[src/rtl/sram_write_buffer_if.sv]
`default_nettype none
// ============================================================================
//  Module      : sram_write_buffer_if
//  Description : Bundles the upstream (cache controller) request bus and the
//                downstream (SRAM controller) bus of the posted-write buffer.
//                slave  - view taken by sram_write_buffer
//                master - view taken by the surrounding environment
//  Signals     : wr_req/rd_req/address/wdata  upstream request
//                ready/rdata                  upstream completion
//                sram_wr_en/sram_rd_en        SRAM request enables
//                sram_address/sram_wdata      SRAM request payload
//                sram_ready/sram_rdata        SRAM completion
//  Revision    : 1.0 - initial release
// ============================================================================
interface sram_write_buffer_if #(
   parameter int ADDR_W = 32,
   parameter int DATA_W = 32
);
   logic              wr_req;
   logic              rd_req;
   logic [ADDR_W-1:0] address;
   logic [DATA_W-1:0] wdata;
   logic              ready;
   logic [63:0]       rdata;

   logic              sram_wr_en;
   logic              sram_rd_en;
   logic [ADDR_W-1:0] sram_address;
   logic [DATA_W-1:0] sram_wdata;
   logic              sram_ready;
   logic [63:0]       sram_rdata;

   modport slave (
      input  wr_req, rd_req, address, wdata, sram_ready, sram_rdata,
      output ready, rdata, sram_wr_en, sram_rd_en, sram_address, sram_wdata
   );

   modport master (
      output wr_req, rd_req, address, wdata, sram_ready, sram_rdata,
      input  ready, rdata, sram_wr_en, sram_rd_en, sram_address, sram_wdata
   );
endinterface
`default_nettype wire

[src/rtl/sram_write_buffer.sv]
`default_nettype none
// ============================================================================
//  Module      : sram_write_buffer
//  Description : Posted-write FIFO between the data-cache controller and the
//                SRAM controller. Writes are accepted in one cycle and drain
//                to SRAM in order; a read waits until the buffer is empty so
//                it can never overtake a pending write.
//  Ports       : clk, rst        clock, synchronous active-high reset
//                bus (slave)     upstream request bus + SRAM controller bus
//                full, empty     occupancy flags (from registered count)
//                count           current number of buffered writes
//  Revision    : 1.0 - initial release
// ============================================================================
module sram_write_buffer #(
   parameter int DEPTH  = 4,
   parameter int ADDR_W = 32,
   parameter int DATA_W = 32
) (
   input  wire                        clk,
   input  wire                        rst,
   sram_write_buffer_if.slave         bus,
   output logic                       full,
   output logic                       empty,
   output logic [$clog2(DEPTH):0]     count
);

   localparam int c_PTR_W = $clog2(DEPTH);
   localparam logic [c_PTR_W:0]   c_FULL_COUNT = (c_PTR_W + 1)'(DEPTH);
   localparam logic [c_PTR_W:0]   c_CNT_ONE    = (c_PTR_W + 1)'(1);
   localparam logic [c_PTR_W-1:0] c_PTR_ONE    = c_PTR_W'(1);

   typedef enum logic [1:0] {
      ST_IDLE  = 2'd0,
      ST_WRITE = 2'd1,
      ST_GAP   = 2'd2,
      ST_READ  = 2'd3
   } state_t;

   state_t              r_state;
   logic [ADDR_W-1:0]   r_mem_addr [DEPTH];
   logic [DATA_W-1:0]   r_mem_data [DEPTH];
   logic [c_PTR_W-1:0]  r_head;
   logic [c_PTR_W-1:0]  r_tail;
   logic [c_PTR_W:0]    r_count;

   logic                r_sram_wr_en;
   logic                r_sram_rd_en;
   logic [ADDR_W-1:0]   r_sram_address;
   logic [DATA_W-1:0]   r_sram_wdata;
   logic [63:0]         r_rdata;
   logic                r_rd_done;

   logic                w_full;
   logic                w_empty;
   logic                w_push;
   logic                w_pop;

   // Full is taken from the registered count, so a pop in the same cycle
   // does not open a slot for a push until the following cycle.
   assign w_full  = (r_count == c_FULL_COUNT);
   assign w_empty = (r_count == '0);
   assign w_push  = bus.wr_req & ~w_full & (r_state != ST_READ);
   assign w_pop   = (r_state == ST_WRITE) & bus.sram_ready;

   // Write completion is combinational (same cycle); read completion is the
   // registered pulse raised the cycle after sram_ready. The two cannot
   // legitimately coincide because upstream holds only one request at a time.
   assign bus.ready        = w_push | r_rd_done;
   assign bus.rdata        = r_rdata;
   assign bus.sram_wr_en   = r_sram_wr_en;
   assign bus.sram_rd_en   = r_sram_rd_en;
   assign bus.sram_address = r_sram_address;
   assign bus.sram_wdata   = r_sram_wdata;

   assign full  = w_full;
   assign empty = w_empty;
   assign count = r_count;

   always_ff @(posedge clk) begin
      if (rst) begin
         r_state        <= ST_IDLE;
         r_head         <= '0;
         r_tail         <= '0;
         r_count        <= '0;
         r_sram_wr_en   <= 1'b0;
         r_sram_rd_en   <= 1'b0;
         r_sram_address <= '0;
         r_sram_wdata   <= '0;
         r_rdata        <= '0;
         r_rd_done      <= 1'b0;
         for (int i = 0; i < DEPTH; i++) begin
            r_mem_addr[i] <= '0;
            r_mem_data[i] <= '0;
         end
      end else begin
         r_rd_done <= 1'b0;

         if (w_push) begin
            r_mem_addr[r_tail] <= bus.address;
            r_mem_data[r_tail] <= bus.wdata;
            r_tail             <= r_tail + c_PTR_ONE;
         end

         if (w_pop) begin
            r_head <= r_head + c_PTR_ONE;
         end

         case ({w_push, w_pop})
            2'b10:   r_count <= r_count + c_CNT_ONE;
            2'b01:   r_count <= r_count - c_CNT_ONE;
            default: r_count <= r_count;
         endcase

         case (r_state)
            ST_IDLE: begin
               // Buffered writes always go first; this is what keeps a read
               // from bypassing any older (or newly arriving) write.
               if (!w_empty) begin
                  r_state        <= ST_WRITE;
                  r_sram_wr_en   <= 1'b1;
                  r_sram_address <= r_mem_addr[r_head];
                  r_sram_wdata   <= r_mem_data[r_head];
               end else if (bus.rd_req) begin
                  r_state        <= ST_READ;
                  r_sram_rd_en   <= 1'b1;
                  r_sram_address <= bus.address;
               end
            end

            ST_WRITE: begin
               if (bus.sram_ready) begin
                  r_state      <= ST_GAP;
                  r_sram_wr_en <= 1'b0;
               end
            end

            // One idle cycle so the SRAM controller always sees its enable
            // drop between back-to-back transactions.
            ST_GAP: begin
               r_state <= ST_IDLE;
            end

            ST_READ: begin
               if (bus.sram_ready) begin
                  r_state      <= ST_GAP;
                  r_sram_rd_en <= 1'b0;
                  r_rdata      <= bus.sram_rdata;
                  r_rd_done    <= 1'b1;
               end
            end

            default: begin
               r_state <= ST_IDLE;
            end
         endcase
      end
   end

endmodule
`default_nettype wire

[src/flat_wrapper.sv]
// flat-port wrapper written by rule: the top's interface ports become plain ports
module sram_write_buffer_flat 
#(
   parameter int DEPTH  = 4,
   parameter int ADDR_W = 32,
   parameter int DATA_W = 32
)
  (clk, rst, full, empty, count, bus_wr_req, bus_rd_req, bus_address, bus_wdata, bus_sram_ready, bus_sram_rdata, bus_ready, bus_rdata, bus_sram_wr_en, bus_sram_rd_en, bus_sram_address, bus_sram_wdata);
  sram_write_buffer_if #(.ADDR_W(ADDR_W), .DATA_W(DATA_W)) bus_i ();
  input  wire clk;
  input  wire rst;
  output logic full;
  output logic empty;
  output logic [$clog2(DEPTH):0] count;
  input wire logic [$bits(bus_i.wr_req)-1:0] bus_wr_req;
  input wire logic [$bits(bus_i.rd_req)-1:0] bus_rd_req;
  input wire logic [$bits(bus_i.address)-1:0] bus_address;
  input wire logic [$bits(bus_i.wdata)-1:0] bus_wdata;
  input wire logic [$bits(bus_i.sram_ready)-1:0] bus_sram_ready;
  input wire logic [$bits(bus_i.sram_rdata)-1:0] bus_sram_rdata;
  output wire logic [$bits(bus_i.ready)-1:0] bus_ready;
  output wire logic [$bits(bus_i.rdata)-1:0] bus_rdata;
  output wire logic [$bits(bus_i.sram_wr_en)-1:0] bus_sram_wr_en;
  output wire logic [$bits(bus_i.sram_rd_en)-1:0] bus_sram_rd_en;
  output wire logic [$bits(bus_i.sram_address)-1:0] bus_sram_address;
  output wire logic [$bits(bus_i.sram_wdata)-1:0] bus_sram_wdata;
  assign bus_i.wr_req = bus_wr_req;
  assign bus_i.rd_req = bus_rd_req;
  assign bus_i.address = bus_address;
  assign bus_i.wdata = bus_wdata;
  assign bus_i.sram_ready = bus_sram_ready;
  assign bus_i.sram_rdata = bus_sram_rdata;
  assign bus_ready = bus_i.ready;
  assign bus_rdata = bus_i.rdata;
  assign bus_sram_wr_en = bus_i.sram_wr_en;
  assign bus_sram_rd_en = bus_i.sram_rd_en;
  assign bus_sram_address = bus_i.sram_address;
  assign bus_sram_wdata = bus_i.sram_wdata;
  sram_write_buffer #(.DEPTH(DEPTH), .ADDR_W(ADDR_W), .DATA_W(DATA_W)) u_core (.clk(clk), .rst(rst), .bus(bus_i), .full(full), .empty(empty), .count(count));
endmodule
[config.mk]
export PLATFORM = ihp-sg13g2
export DESIGN_NAME = sram_write_buffer_flat
export DESIGN_NICKNAME = d
export VERILOG_FILES = /design/src/rtl/sram_write_buffer_if.sv /design/src/rtl/sram_write_buffer.sv /design/src/flat_wrapper.sv
export SDC_FILE = /design/constraint.sdc
export NUM_CORES = 1
export LEC_CHECK = 0
export CORE_ASPECT_RATIO = 1.25
export CORE_MARGIN = 25
export CORE_UTILIZATION = 30
export DETAILED_ROUTE_END_ITERATION = 16
export DONT_BUFFER_PORTS = 1
export PLACE_DENSITY = 0.44
export REMOVE_ABC_BUFFERS = 1
export SYNTH_ARGS = -nofsm -noshare
export SYNTH_HDL_FRONTEND = slang
export SYNTH_SLANG_ARGS = --single-unit
[constraint.sdc]
create_clock -name clk -period 1.6 [get_ports clk]
set_clock_uncertainty 0.05 [all_clocks]
set_input_delay 0.08 -clock clk [delete_from_list [all_inputs] [get_ports clk]]
set_output_delay 0.08 -clock clk [all_outputs]
set_load 0.02 [all_outputs]
== Word level (Yosys, flattened, before mapping) ==
Memories as Yosys holds them, arrays and structs flattened. A register that Yosys moved wholly into a read port is not among the register bits.
Index checks and enable logic that the tools add are counted.
Cells by class
  $add $sub $neg: 4
  multipliers: 0
  div/mod/pow operators: 0
  order comparisons: 0
  eq/ne operators: 15
  shifts and indexed selects: 0
  multiplexer cells: 27
  bitwise gates (word level): 7
  reductions and logical operators: 15
Operator list (count)
  $mux W32: 4
  $reduce_or A32 Y1: 2
  $mux W2: 7
  $mux W1: 12
  $ne A2 B2 Y1 const B: 6
  $reduce_and A2 Y1: 4
  $eq A2 B2 Y1 const B: 3
  $pmux W2 S3: 1
  $pmux W3 S2: 1
  $reduce_bool A2 Y1: 3
  $add A2 B1 Y2 const B: 2
  $eq A2 B1 Y1 const B: 2
  $ne A2 B1 Y1 const B: 2
  $pmux W1 S2: 2
  $reduce_and A4 Y1: 1
  $reduce_or A2 Y1: 2
  $add A3 B1 Y3 const B: 1
  $and A1 B1 Y1: 3
  $eq A3 B3 Y1 const B: 1
  $logic_not A3 Y1: 1
  $ne A3 B3 Y1 const B: 1
  $not A1 Y1: 3
  $reduce_and A3 Y1: 1
  $sub A3 B1 Y3 const B: 1
  2 further kinds: 2
Word-level totals
  bits in registers: 108
  bits in latches: 0
  memory bits (writable): 256
  ROM bits: 0
  input port bits: 133
  logic and storage cells: 79
  memories: 2
Memories
  u_core.r_mem_addr: words 4, width 32, rd ports 1, clocked after Yosys merged registers in 1, wr ports 4, RTL line sram_write_buffer.sv:40  | logic [ADDR_W-1:0] r_mem_addr [DEPTH];
  u_core.r_mem_data: words 4, width 32, rd ports 1, clocked after Yosys merged registers in 1, wr ports 4, RTL line sram_write_buffer.sv:41  | logic [DATA_W-1:0] r_mem_data [DEPTH];

== Depth between registers and ports, before layout ==
Gate-level depths: netlist (run 1).
  depth in word-level cells: 9
  mapped depth: 9
  gate-level depth less buffers: 5

== Worst setup path before layout (run 1) ==
Ideal clock, no wire load.
  kind: register to register
  from: register u_core.r_count[0] (netlist: u_core.count[0])
  to: memory u_core.r_mem_addr[0][10]
  setup time: 0.122 ns
  arrival: 1.201 ns
  required time: 1.428 ns
  slack: 0.228 ns
  stages on the path, launching flop included: 10
  path buffers: 5
  period minus slack after synthesis: 1.372 ns
  cell sequence: dfrbpq_1 -> buf_16 -> nor2_2 -> a221oi_1 -> buf_2 -> buf_8 -> and3_1 -> buf_8 -> buf_16 -> mux2_1
RTL lines
  start: declaration: RTL line sram_write_buffer.sv:44  | logic [c_PTR_W:0] r_count;
  start signal: assignment: RTL line sram_write_buffer.sv:109  | 2'b10: r_count <= r_count + c_CNT_ONE;
  start signal: assignment: RTL line sram_write_buffer.sv:110  | 2'b01: r_count <= r_count - c_CNT_ONE;
  start signal: assignment: RTL line sram_write_buffer.sv:111  | default: r_count <= r_count;
  end: declaration: RTL line sram_write_buffer.sv:40

==> metrics.yaml, run 1 <==
grt:
  antenna_found_initial: 0
  grt_pass1_wl_um: 110000
  first_global_vias: 13981
  grt_overflow: 0
  grt_use_total: 0.0622
  grt_max_degree: 397
worst_hold_path:
  whs_endpoint: "u_core.r_mem_addr[0][29]"
  holdPathStages: 3
  min_from: "bus_address[29]"
  hp-class: "primary input to flip-flop"
yosys:
  synthXorXnorAreaFrac: 0.00123
  ys_seq_elements: 398
  synth_comb_area_leader: "multiplexers"
  ys_warn_count: 1
  synthCells: 1656
  synth_flop_cell: "dfrbpq_1"
  synth_mux_area_frac: 0.201
  ys_types: 29
  yosysSeqAreaShare: 0.549
  syn_avg_cell_area_um2: 21.5
  synth_compound_area_frac: 0.0529
  synth-simple-area-share: 0.126
  syn_area_um2: 35500
clocking:
  clkLatencyLatePin_ns: 0.30
  numCtsBuffers: 59
  clockBufferDepth: 3
  clock-sinks: 398
  cts_tree: "done"
  path_clk_slew_ns: 0.03
  htree_num_levels: 3
  root_buffer: "buf_16"
worst_setup_path:
  worstSetupEndpointType: "flip-flop"
  r2r_end: "u_core.r_mem_data[2][14]"
  worstSetupStartpointType: "flip-flop"
  r2r-start: "u_core.count[0]"
  crit_fanout: 8
  arrival_ns: 1.60
  r2r_slack_ns: 0.13
  rr_worst_depth: 9
  critPathKind: "flip-flop to flip-flop"
  critPathRequiredTime_ns: 1.73
power:
  power_density_nw_per_um2: 604
  combinationalPowerShare: 0.102
  p_leak_nw: 4870
  ir_worst_vdd_v: 0.00864
  seqPwrFrac: 0.553
  clkPwrFrac: 0.345
  p_sw_mw: 4.80
  p_int_mw: 21.4
  netSwitchingFraction: 0.183
timing:
  fmax_ghz: 0.681
  max_slew_margin: 0.776
  rsz0062_at_grt: "yes"
  worst_pin_slew_ns: 0.562
  fin_crit_sh: 0.918
  setup_viol: 0
  fin_crit_ns: 1.47
  finalHoldViolations: 0
  drv_fanout: 2
  holdWs_ns: 0.0582
  report.final.slew_viol_count: 0
  tns_ns: 0
  setup_ws_ns: 0.131
final_layout:
  stdcell_area_um2: 43400
  final_cell_mix: "398 x dfrbpq_1, 398 x tiehi, 323 x nor2b_1, 259 x mux2_1, 133 x dlygate4sd3_1"
  ff_latch_area_um2: 19500
  fin_nets: 2396
  syn_to_final_growth_pct: 22.2
  multiInputGateArea_um2: 13600
  final_cells: 2272
  drive_gt1_frac: 0.0675
  fill_cells: 7253
job:
  maxCapViolations: 0
drt:
  top_layer: "Metal4"
  drt_iter0_drc: 456
  viasPerCell: 5.57
  drc_errors: 0
  routed_wl_um: 75200
  metal4_length_um: 733
  route.metal3.wl_um: 34700
  first_pass_iters: 6
  ant_nets: 0
  wl_per_cell_um: 33.1
  wl_metal2_um: 39700
  vias: 12666
run_status:
  status: "finished, violations left"
  violations: "fanout limit"
floorplanning:
  taps: 0
  core-area_um2: 117000
  die_h_um: 435
  fp.dieW_um: 358
  start_util: 0.303
  io_pins: 269
  rows: 101
  dieArea_um2: 156000
placed_design:
  gp_congestion: 0.528
  placed_cell_area_um2: 38100
  numPortBuffers: 0
  place_ws_ns: -0.245
  hpwl_um: 54000
  dpl.cell_count: 2062
cell families after synthesis:
group | Yosys count
DFF | 398
xor gates and xnor gates | 3
muxes | 323
buffers and inverters | 243
other | 1
AOI/OAI and AO/OA | 173
and+or+nand+nor | 515
registers in the layout, indices dropped and copies added, names as in the netlist, named ones only:
signal and count:
u_core.bus.rdata 64, u_core.bus.sram_address 32, u_core.bus.sram_rd_en 1, u_core.bus.sram_wdata 32, u_core.bus.sram_wr_en 1, u_core.count 3, u_core.r_head 2, u_core.r_mem_addr 128
u_core.r_mem_data 128, u_core.r_rd_done 1, u_core.r_state 2, u_core.r_tail 2
final cells by class:
type                            count  area share
Antenna cell                        4    0.000501
Clock buffer                       65      0.0679
Clock inverter                      1    0.000167
Inverter                          100      0.0126
Multi-Input combinational cell   1014       0.312
Sequential cell                   398       0.449
Tie cell                          398      0.0665
Timing Repair Buffer              292      0.0915
repair_timing:
action | 4_1_cts | 5_1_grt
setup endpoints to repair | 139 | 163
hold buffers | 132 | 1
setup buffers | 1 | 5
cloned | 0 | 0
hold endpoints to repair | 339 | 20
pin swaps | 1 | 1
gates resized for setup | 2 | 14
routing by layer:
metal | up-vias | track usage
Metal1 | 6834 | -
Metal3 | 96 | 0.103
Metal4 | 0 | 0.000565
Metal5 | - | 0
Metal2 | 5736 | 0.149
power by group through the flow:
stage | logic [mW] | clock network, mW | registers (mW)
after floorplan | 1.71 | 0 | 14.6
after global placement | 2.35 | 0 | 14.6
after detailed placement | 2.38 | 0 | 14.6
after CTS | 2.63 | 9.23 | 14.5
after global routing | 2.95 | 9.62 | 14.6
final | 2.69 | 9.05 | 14.5
worst max-delay path by stage:
stage	start	end	slack (ns)	depth (start not counted)
finish	u_core.count[0]	u_core.r_mem_data[2][14]	0.13	9
global route	u_core.r_state[1]	u_core.r_mem_addr[2][14]	-0.01	8
CTS	u_core.r_state[1]	u_core.r_mem_addr[2][14]	0.03	8
detailed placement	u_core.count[0]	u_core.r_mem_addr[3][14]	-0.24	8
floorplan	u_core.count[0]	u_core.r_mem_addr[2][0]	-4.18	4
global placement	u_core.count[0]	u_core.r_mem_data[2][30]	-0.05	8
through the flow:
step / utilization / total power, mW
after global routing: 0.370 / 27.1
after global placement: 0.325 / 17.0
after detailed placement: 0.325 / 17.0
final: 0.370 / 26.2
after CTS: 0.369 / 26.4
after floorplan: - / 16.3
critical path, stage by stage (launching register included):
cell and delay [ns]:
dfrbpq_1 0.19, nor2_2 0.05, a221oi_1 0.13, buf_2 0.13, buf_4 0.12, buf_2 0.10
nand3_1 0.17, buf_8 0.15, buf_4 0.12, mux2_1 0.14
cell usage after synthesis (10+ instances only):
cell / n / area (µm²)
nor2b_1: 323 / 2930
buf_16: 13 / 590
dfrbpq_1: 398 / 19500
and2_1: 68 / 617
buf_8: 14 / 330
nor2_1: 11 / 79.8
buf_2: 52 / 472
buf_1: 54 / 392
mux4_1: 64 / 2440
mux2_1: 259 / 4700
a21oi_1: 69 / 626
buf_4: 10 / 145
a22oi_1: 65 / 705
inv_1: 99 / 539
a221oi_1: 34 / 494
nand2_1: 99 / 719
Note: power is estimated with default switching activity, not from simulation.
==> inputs of run 2 (changes only) <==
--- a/config.mk
+++ b/config.mk
@@ -10,7 +10,7 @@
 export CORE_UTILIZATION = 30
 export DETAILED_ROUTE_END_ITERATION = 16
 export DONT_BUFFER_PORTS = 1
-export PLACE_DENSITY = 0.44
+export PLACE_DENSITY = 0.48
 export REMOVE_ABC_BUFFERS = 1
 export SYNTH_ARGS = -nofsm -noshare
 export SYNTH_HDL_FRONTEND = slang
==> run 2 against run 1 <==
- the flow finishes with violations (hold timing)
- global-route usage is essentially flat
- core utilization grew 0.65 points
- cell area grew 1.8%
- total power grew 0.18%
- clock power is essentially flat
- critical path depth shrank 1
- critical path type unchanged
- largest cell class unchanged
==> metrics.yaml, run 2 (synthesis gave the netlist of run 1 again) <==
worst_setup_path:
  r2r_end: "u_core.r_mem_data[3][29]"  # was u_core.r_mem_data[2][14]
  critPathKind: "flip-flop to flip-flop"  # unchanged
  worst_path_max_delay_cell: "dfrbpq_1"  # unchanged
  r2r-start: "u_core.count[0]"  # unchanged
  critPathRequiredTime_ns: 1.73  # about the same
  worstSetupStartpointType: "flip-flop"  # unchanged
  rr_worst_depth: 8  # was 9
  worstPathCellList: "nor2_2 > a221oi_1 > buf_2 > buf_2 > and3_1 > buf_4 > buf_4 > mux2_1"  # was nor2_2 > a221oi_1 > buf_2 > buf_4 > buf_2 > nand3_1 > buf_8 > buf_4 > mux2_1
  cp_top_family: "buffers and inverters"  # unchanged
  crit_cells: 8  # was 9
  arrival_ns: 1.61  # was 1.60 ns
  crit_fanout: 8  # unchanged
  worstSetupEndpointType: "flip-flop"  # unchanged
  crit_buf_inv: 4  # was 5
  slowest_delay_ns: 0.20  # was 0.19 ns
  r2r_slack_ns: 0.11  # was 0.13 ns
clocking:
  path_clk_slew_ns: 0.03  # about the same
  htree_num_levels: 3  # unchanged
  clockBufferDepth: 3  # unchanged
  root_buffer: "buf_16"  # unchanged
  numCtsBuffers: 59  # unchanged
  clock-sinks: 398  # unchanged
  clkLatencyLatePin_ns: 0.30  # about the same
  cts_tree: "done"  # unchanged
drt:
  drt_iter0_drc: 465  # was 456
  ant_nets: 0  # unchanged
  viasPerCell: 5.54  # was 5.57
  wl_metal2_um: 40200  # was 39700 µm
  wl_per_cell_um: 32.3  # was 33.1 µm
  vias: 12798  # was 12666
  route.metal3.wl_um: 33800  # was 34700 µm
  metal4_length_um: 480  # was 733 µm
  routed_wl_um: 74600  # was 75200 µm
  first_pass_iters: 4  # was 6
  drc_errors: 0  # unchanged
final_layout:
  final_cell_mix: "398 x dfrbpq_1, 398 x tiehi, 322 x nor2b_1, 259 x mux2_1, 132 x dlygate4sd3_1"  # was 398 x dfrbpq_1, 398 x tiehi, 323 x nor2b_1, 259 x mux2_1, 133 x dlygate4sd3_1
  n_antenna_cell: 0  # was 4
  ff_latch_area_um2: 19500  # unchanged
  fin_nets: 2437  # was 2396
  multiInputGateArea_um2: 13600  # about the same
  drive_gt1_frac: 0.0723  # was 0.0675
  utilization: 0.377  # was 0.370
  syn_to_final_growth_pct: 24.4  # was 22.2%
  fill_cells: 7188  # was 7253
grt:
  first_global_vias: 14179  # was 13981
  antenna_found_initial: 2  # was 0
  grt_overflow: 0  # unchanged
  grt_pass1_wl_um: 110000  # about the same
  grt_max_degree: 373  # was 397
  grt_use_total: 0.0619  # was 0.0622
floorplanning:
  io_pins: 269  # unchanged
  start_util: 0.303  # unchanged
  core-area_um2: 117000  # unchanged
  fp.dieW_um: 358  # unchanged
  rows: 101  # unchanged
  taps: 0  # unchanged
  die_h_um: 435  # unchanged
  dieArea_um2: 156000  # unchanged
placed_design:
  place_ws_ns: -0.0624  # was -0.245 ns
  gp_congestion: 0.526  # was 0.528
  numPortBuffers: 0  # unchanged
  hpwl_um: 53600  # was 54000 µm
power:
  ir_worst_vdd_v: 0.00809  # was 0.00864 V
  p_leak_nw: 4850  # was 4870 nW
  power_density_nw_per_um2: 595  # was 604 nW/µm²
worst_hold_path:
  min_from: "rst"  # was bus_address[29]
  hp-class: "primary input to flip-flop"  # unchanged
  holdPathStages: 1  # was 3
  whs_endpoint: "u_core.bus.sram_wdata[21]"  # was u_core.r_mem_addr[0][29]
job:
  maxCapViolations: 0  # unchanged
timing:
  worst_pin_slew_ns: 0.492  # was 0.562 ns
  max_slew_margin: 0.804  # was 0.776
  setup_viol: 0  # unchanged
  rsz0062_at_grt: "yes"  # unchanged
  setup_ws_ns: 0.115  # was 0.131 ns
  holdWs_ns: -0.0836  # was 0.0582 ns
  fin_crit_ns: 1.49  # was 1.47 ns
  fin_crit_sh: 0.928  # was 0.918
  drv_fanout: 0  # was 2
  report.final.slew_viol_count: 0  # unchanged
  finalHoldViolations: 38  # was 0
  fmax_ghz: 0.673  # was 0.681 GHz
run_status:
  violations: "hold timing"  # was fanout limit
  status: "finished, violations left"  # unchanged
## run 2: cell count changes in the layout (fill, tap and decap cells not counted), sizes merged
cell,before,now
antennanp,4,0
buf,224,265
dlygate4sd1,0,1
dlygate4sd3,133,132
## run 2: layout make-up
cell class | count | area share
Timing Repair Buffer | 333 | 0.107
Tie cell | 398 | 0.0653
Inverter | 100 | 0.0124
Multi-Input combinational cell | 1014 | 0.307
Clock inverter | 1 | 0.000164
Clock buffer | 65 | 0.0667
Sequential cell | 398 | 0.441
## run 2: timing repair
item,CTS,global route
gates resized for setup,4,44
setup buffers,2,28
pin swaps,1,5
endpoints found under the setup margin,81,313
hold buffers,132,1
endpoints found under the hold margin,378,2
## run 2: worst max-delay path by stage
stage,end,start
after floorplan,u_core.r_mem_addr[2][0],u_core.count[0]
after global placement,u_core.bus.rdata[36],rst
after detailed placement,u_core.r_mem_data[1][21],u_core.count[0]
after CTS,u_core.r_mem_addr[0][21],u_core.count[0]
after global routing,u_core.r_mem_data[2][17],rst
final,u_core.r_mem_data[3][29],u_core.count[0]
## run 2: worst reg2reg max path, stage delays in order (launching register included)
cell and delay (ns):
dfrbpq_1 0.20, nor2_2 0.06, a221oi_1 0.14, buf_2 0.12, buf_2 0.11, and3_1 0.20, buf_4 0.15, buf_4 0.15
mux2_1 0.18
## run 2: routing by layer
| layer | track usage | up-vias | part of all wire |
|---|---|---|---|
| Metal5 | 0 | - | 0.00028 |
| Metal4 | 0 | 2 | 0.0064 |
| Metal3 | 0.102 | 67 | 0.45 |
| Metal2 | 0.149 | 5803 | 0.54 |
| Metal1 | - | 6926 | - |
## run 2: through the flow
step	setup TNS (ns)	instance area (µm²)	power, mW	hold WS [ns]	instances
finish	0	44200	26.3	-0.0836	2309
global route	-0.529	44200	27.2	0.0354	2309
CTS	0	43500	26.4	0.0225	2275
detailed placement	-1.85	38400	17.1	0.145	2075
global placement	-6.05	38300	17.1	0.144	2074
floorplan	-918.29	36500	16.3	0.0827	1910
## run 2: report_power, final
group          switching [mW]  total [mW]  internal [mW]
Combinational            1.23        2.75           1.52
Clock                    3.12        9.03           5.90
Sequential              0.374        14.5           14.1
Total                    4.73        26.3           21.5
==> inputs of run 3 (changes only) <==
--- a/config.mk
+++ b/config.mk
@@ -5,13 +5,13 @@
 export SDC_FILE = /design/constraint.sdc
 export NUM_CORES = 1
 export LEC_CHECK = 0
-export CORE_ASPECT_RATIO = 1.25
 export CORE_MARGIN = 25
 export CORE_UTILIZATION = 30
 export DETAILED_ROUTE_END_ITERATION = 16
 export DONT_BUFFER_PORTS = 1
 export PLACE_DENSITY = 0.48
 export REMOVE_ABC_BUFFERS = 1
+export SETUP_SLACK_MARGIN = 0.15
 export SYNTH_ARGS = -nofsm -noshare
 export SYNTH_HDL_FRONTEND = slang
 export SYNTH_SLANG_ARGS = --single-unit
==> constraint.sdc (replaced) <==
create_clock -name clk -period 1.6 [get_ports clk]
set_clock_uncertainty 0.05 [all_clocks]
set_input_delay 0.08 -clock clk [delete_from_list [all_inputs] [get_ports clk]]
set_output_delay 0.08 -clock clk [all_outputs]
set_load 0.005 [all_outputs]
==> run 3 against run 2 <==
- the run still ends with hold timing unresolved
- routed wire length barely moved
- via count rose by 0.18%
- register-to-register slack improved by 0.11 ns
- cell area fell by 1.3%
- critical path type unchanged
- sequential share of layout area rose by 0.59 points
- critical endpoint is now u_core.r_mem_addr[1][4]
- maximum frequency rose by 7.8%
==> metrics.yaml, run 3 (synthesis gave the netlist of run 1 again) <==
final_layout:
  drive_gt1_frac: 0.0801  # was 0.0723
  fill_cells: 7169  # was 7188
  utilization: 0.373  # was 0.377
  fin_nets: 2401  # was 2437
  final_cells: 2273  # was 2309
  n_antenna_cell: 0  # unchanged
  layout_commonest_cell: "tiehi"
  syn_to_final_growth_pct: 22.8  # was 24.4%
  final_cell_mix: "398 x tiehi, 394 x dfrbpq_1, 322 x nor2b_1, 259 x mux2_1, 131 x dlygate4sd3_1"  # was 398 x dfrbpq_1, 398 x tiehi, 322 x nor2b_1, 259 x mux2_1, 132 x dlygate4sd3_1
worst_setup_path:
  critPathRequiredTime_ns: 1.73  # about the same
  worstSetupStartpointType: "flip-flop"  # unchanged
  arrival_ns: 1.51  # was 1.61 ns
  critPathKind: "flip-flop to flip-flop"  # unchanged
  slowest_delay_ns: 0.19  # was 0.20 ns
  worstPathCellList: "nor2_2 > a221oi_1 > buf_2 > buf_4 > nand3_1 > buf_4 > buf_2 > mux2_1"  # was nor2_2 > a221oi_1 > buf_2 > buf_2 > and3_1 > buf_4 > buf_4 > mux2_1
  crit_fanout: 7  # was 8
  worst_path_max_delay_cell: "dfrbpq_2"  # was dfrbpq_1
  worstSetupEndpointType: "flip-flop"  # unchanged
placed_design:
  numPortBuffers: 0  # unchanged
  place_ws_ns: 0.0104  # was -0.0624 ns
  gp_congestion: 0.506  # was 0.526
  dpl.cell_count: 2062  # was 2075
  hpwl_um: 53500  # was 53600 µm
clocking:
  clockBufferDepth: 3  # unchanged
  clkLatencyLatePin_ns: 0.30  # about the same
  htree_num_levels: 3  # unchanged
  path_clk_slew_ns: 0.03  # about the same
  numCtsBuffers: 59  # unchanged
  clock-sinks: 398  # unchanged
  root_buffer: "buf_16"  # unchanged
  cts_tree: "done"  # unchanged
drt:
  viasPerCell: 5.64  # was 5.54
  wl_per_cell_um: 32.8  # was 32.3 µm
  drt_iter0_drc: 595  # was 465
  first_pass_iters: 4  # unchanged
  routed_wl_um: 74600  # about the same
  ant_nets: 0  # unchanged
  vias: 12821  # was 12798
  drc_errors: 0  # unchanged
timing:
  setup_ws_ns: 0.222  # was 0.115 ns
  holdWs_ns: -0.0711  # was -0.0836 ns
  drv_fanout: 0  # unchanged
  worst_pin_slew_ns: 0.725  # was 0.492 ns
  max_slew_margin: 0.711  # was 0.804
  fin_crit_ns: 1.38  # was 1.49 ns
  setup_viol: 0  # unchanged
  fmax_ghz: 0.726  # was 0.673 GHz
  finalHoldViolations: 13  # was 38
  fin_crit_sh: 0.861  # was 0.928
  rsz0062_at_grt: "yes"  # unchanged
  report.final.slew_viol_count: 0  # unchanged
grt:
  grt_max_degree: 391  # was 373
  grt_use_total: 0.0622  # was 0.0619
  grt_pass1_wl_um: 110000  # about the same
  first_global_vias: 13970  # was 14179
  antenna_found_initial: 1  # was 2
  grt_overflow: 0  # unchanged
power:
  ir_worst_vdd_v: 0.00615  # was 0.00809 V
  p_leak_nw: 4850  # about the same
  power_density_nw_per_um2: 597  # was 595 nW/µm²
floorplanning:
  core-area_um2: 117000  # about the same
  io_pins: 269  # unchanged
  taps: 0  # unchanged
  dieArea_um2: 155000  # was 156000 µm²
  rows: 90  # was 101
  fp.dieW_um: 394  # was 358 µm
  die_h_um: 394  # was 435 µm
  start_util: 0.304  # was 0.303
job:
  maxCapViolations: 0  # unchanged
run_status:
  status: "finished, violations left"  # unchanged
  violations: "hold timing"  # unchanged
worst_hold_path:
  hp-class: "primary input to flip-flop"  # unchanged
[run 3: area by class of cell]
| cell class | count | area (µm²) | area share |
|---|---|---|---|
| timing repair buffer | 297 | 4160 | 0.0954 |
| sequential | 398 | 19500 | 0.447 |
| tie | 398 | 2890 | 0.0662 |
| multi-input combinational | 1014 | 13600 | 0.311 |
| inverter | 100 | 546 | 0.0125 |
| clock inverter | 1 | 7.26 | 0.000166 |
| clock buffer | 65 | 2950 | 0.0676 |
[run 3: path summary, 6_finish.rpt]
kind | from | end | slack [ns] | cells after the start
max | u_core.count[0] | u_core.r_mem_addr[1][4] | 0.22 | 8
min | rst | u_core.bus.sram_address[21] | -0.07 | 1
max reg2reg | u_core.count[0] | u_core.r_mem_addr[1][4] | 0.22 | 8
min reg2reg | u_core.bus.sram_wdata[3] | u_core.bus.sram_wdata[3] | 0.26 | 2
[run 3: report_power, final]
group	switching, mW	internal [mW]
Combinational	1.21	1.48
Sequential	0.237	14.1
Clock	3.10	5.90
Total	4.55	21.5
[run 3: per-layer routing]
metal   up-vias  track usage  wire length, µm
Metal1     6854            -                -
Metal3      137        0.101            32800
Metal4        6            0             1050
Metal5        -            0               18
Metal2     5824        0.153            40800
[run 3: through the flow]
stage / setup TNS [ns] / hold slack [ns] / power, mW / area (µm²)
floorplan: -901.10 / 0.0827 / 16.1 / 36500
detailed placement: 0 / 0.145 / 16.9 / 38100
finish: 0 / -0.0711 / 26.1 / 43600
global route: 0 / 0.0715 / 26.9 / 43600
CTS: 0 / 0.0441 / 26.2 / 43300
global placement: -0.915 / 0.143 / 16.9 / 38100
[run 3: critical path: cells and delay by family, from the launching register on]
family          cells  cell delay, ns
mux                 1            0.16
flops               1            0.19
buf+inv             4            0.54
compound gates      1            0.13
simple gates        2            0.20
[run 3: timing repair]
item | in CTS | in global routing
hold buffers | 132 | 0
pin swaps | 3 | 8
resized for setup | 15 | 50
endpoints found under the setup margin | 240 | 295
setup buffers | 2 | 10
endpoints found under the hold margin | 354 | 0
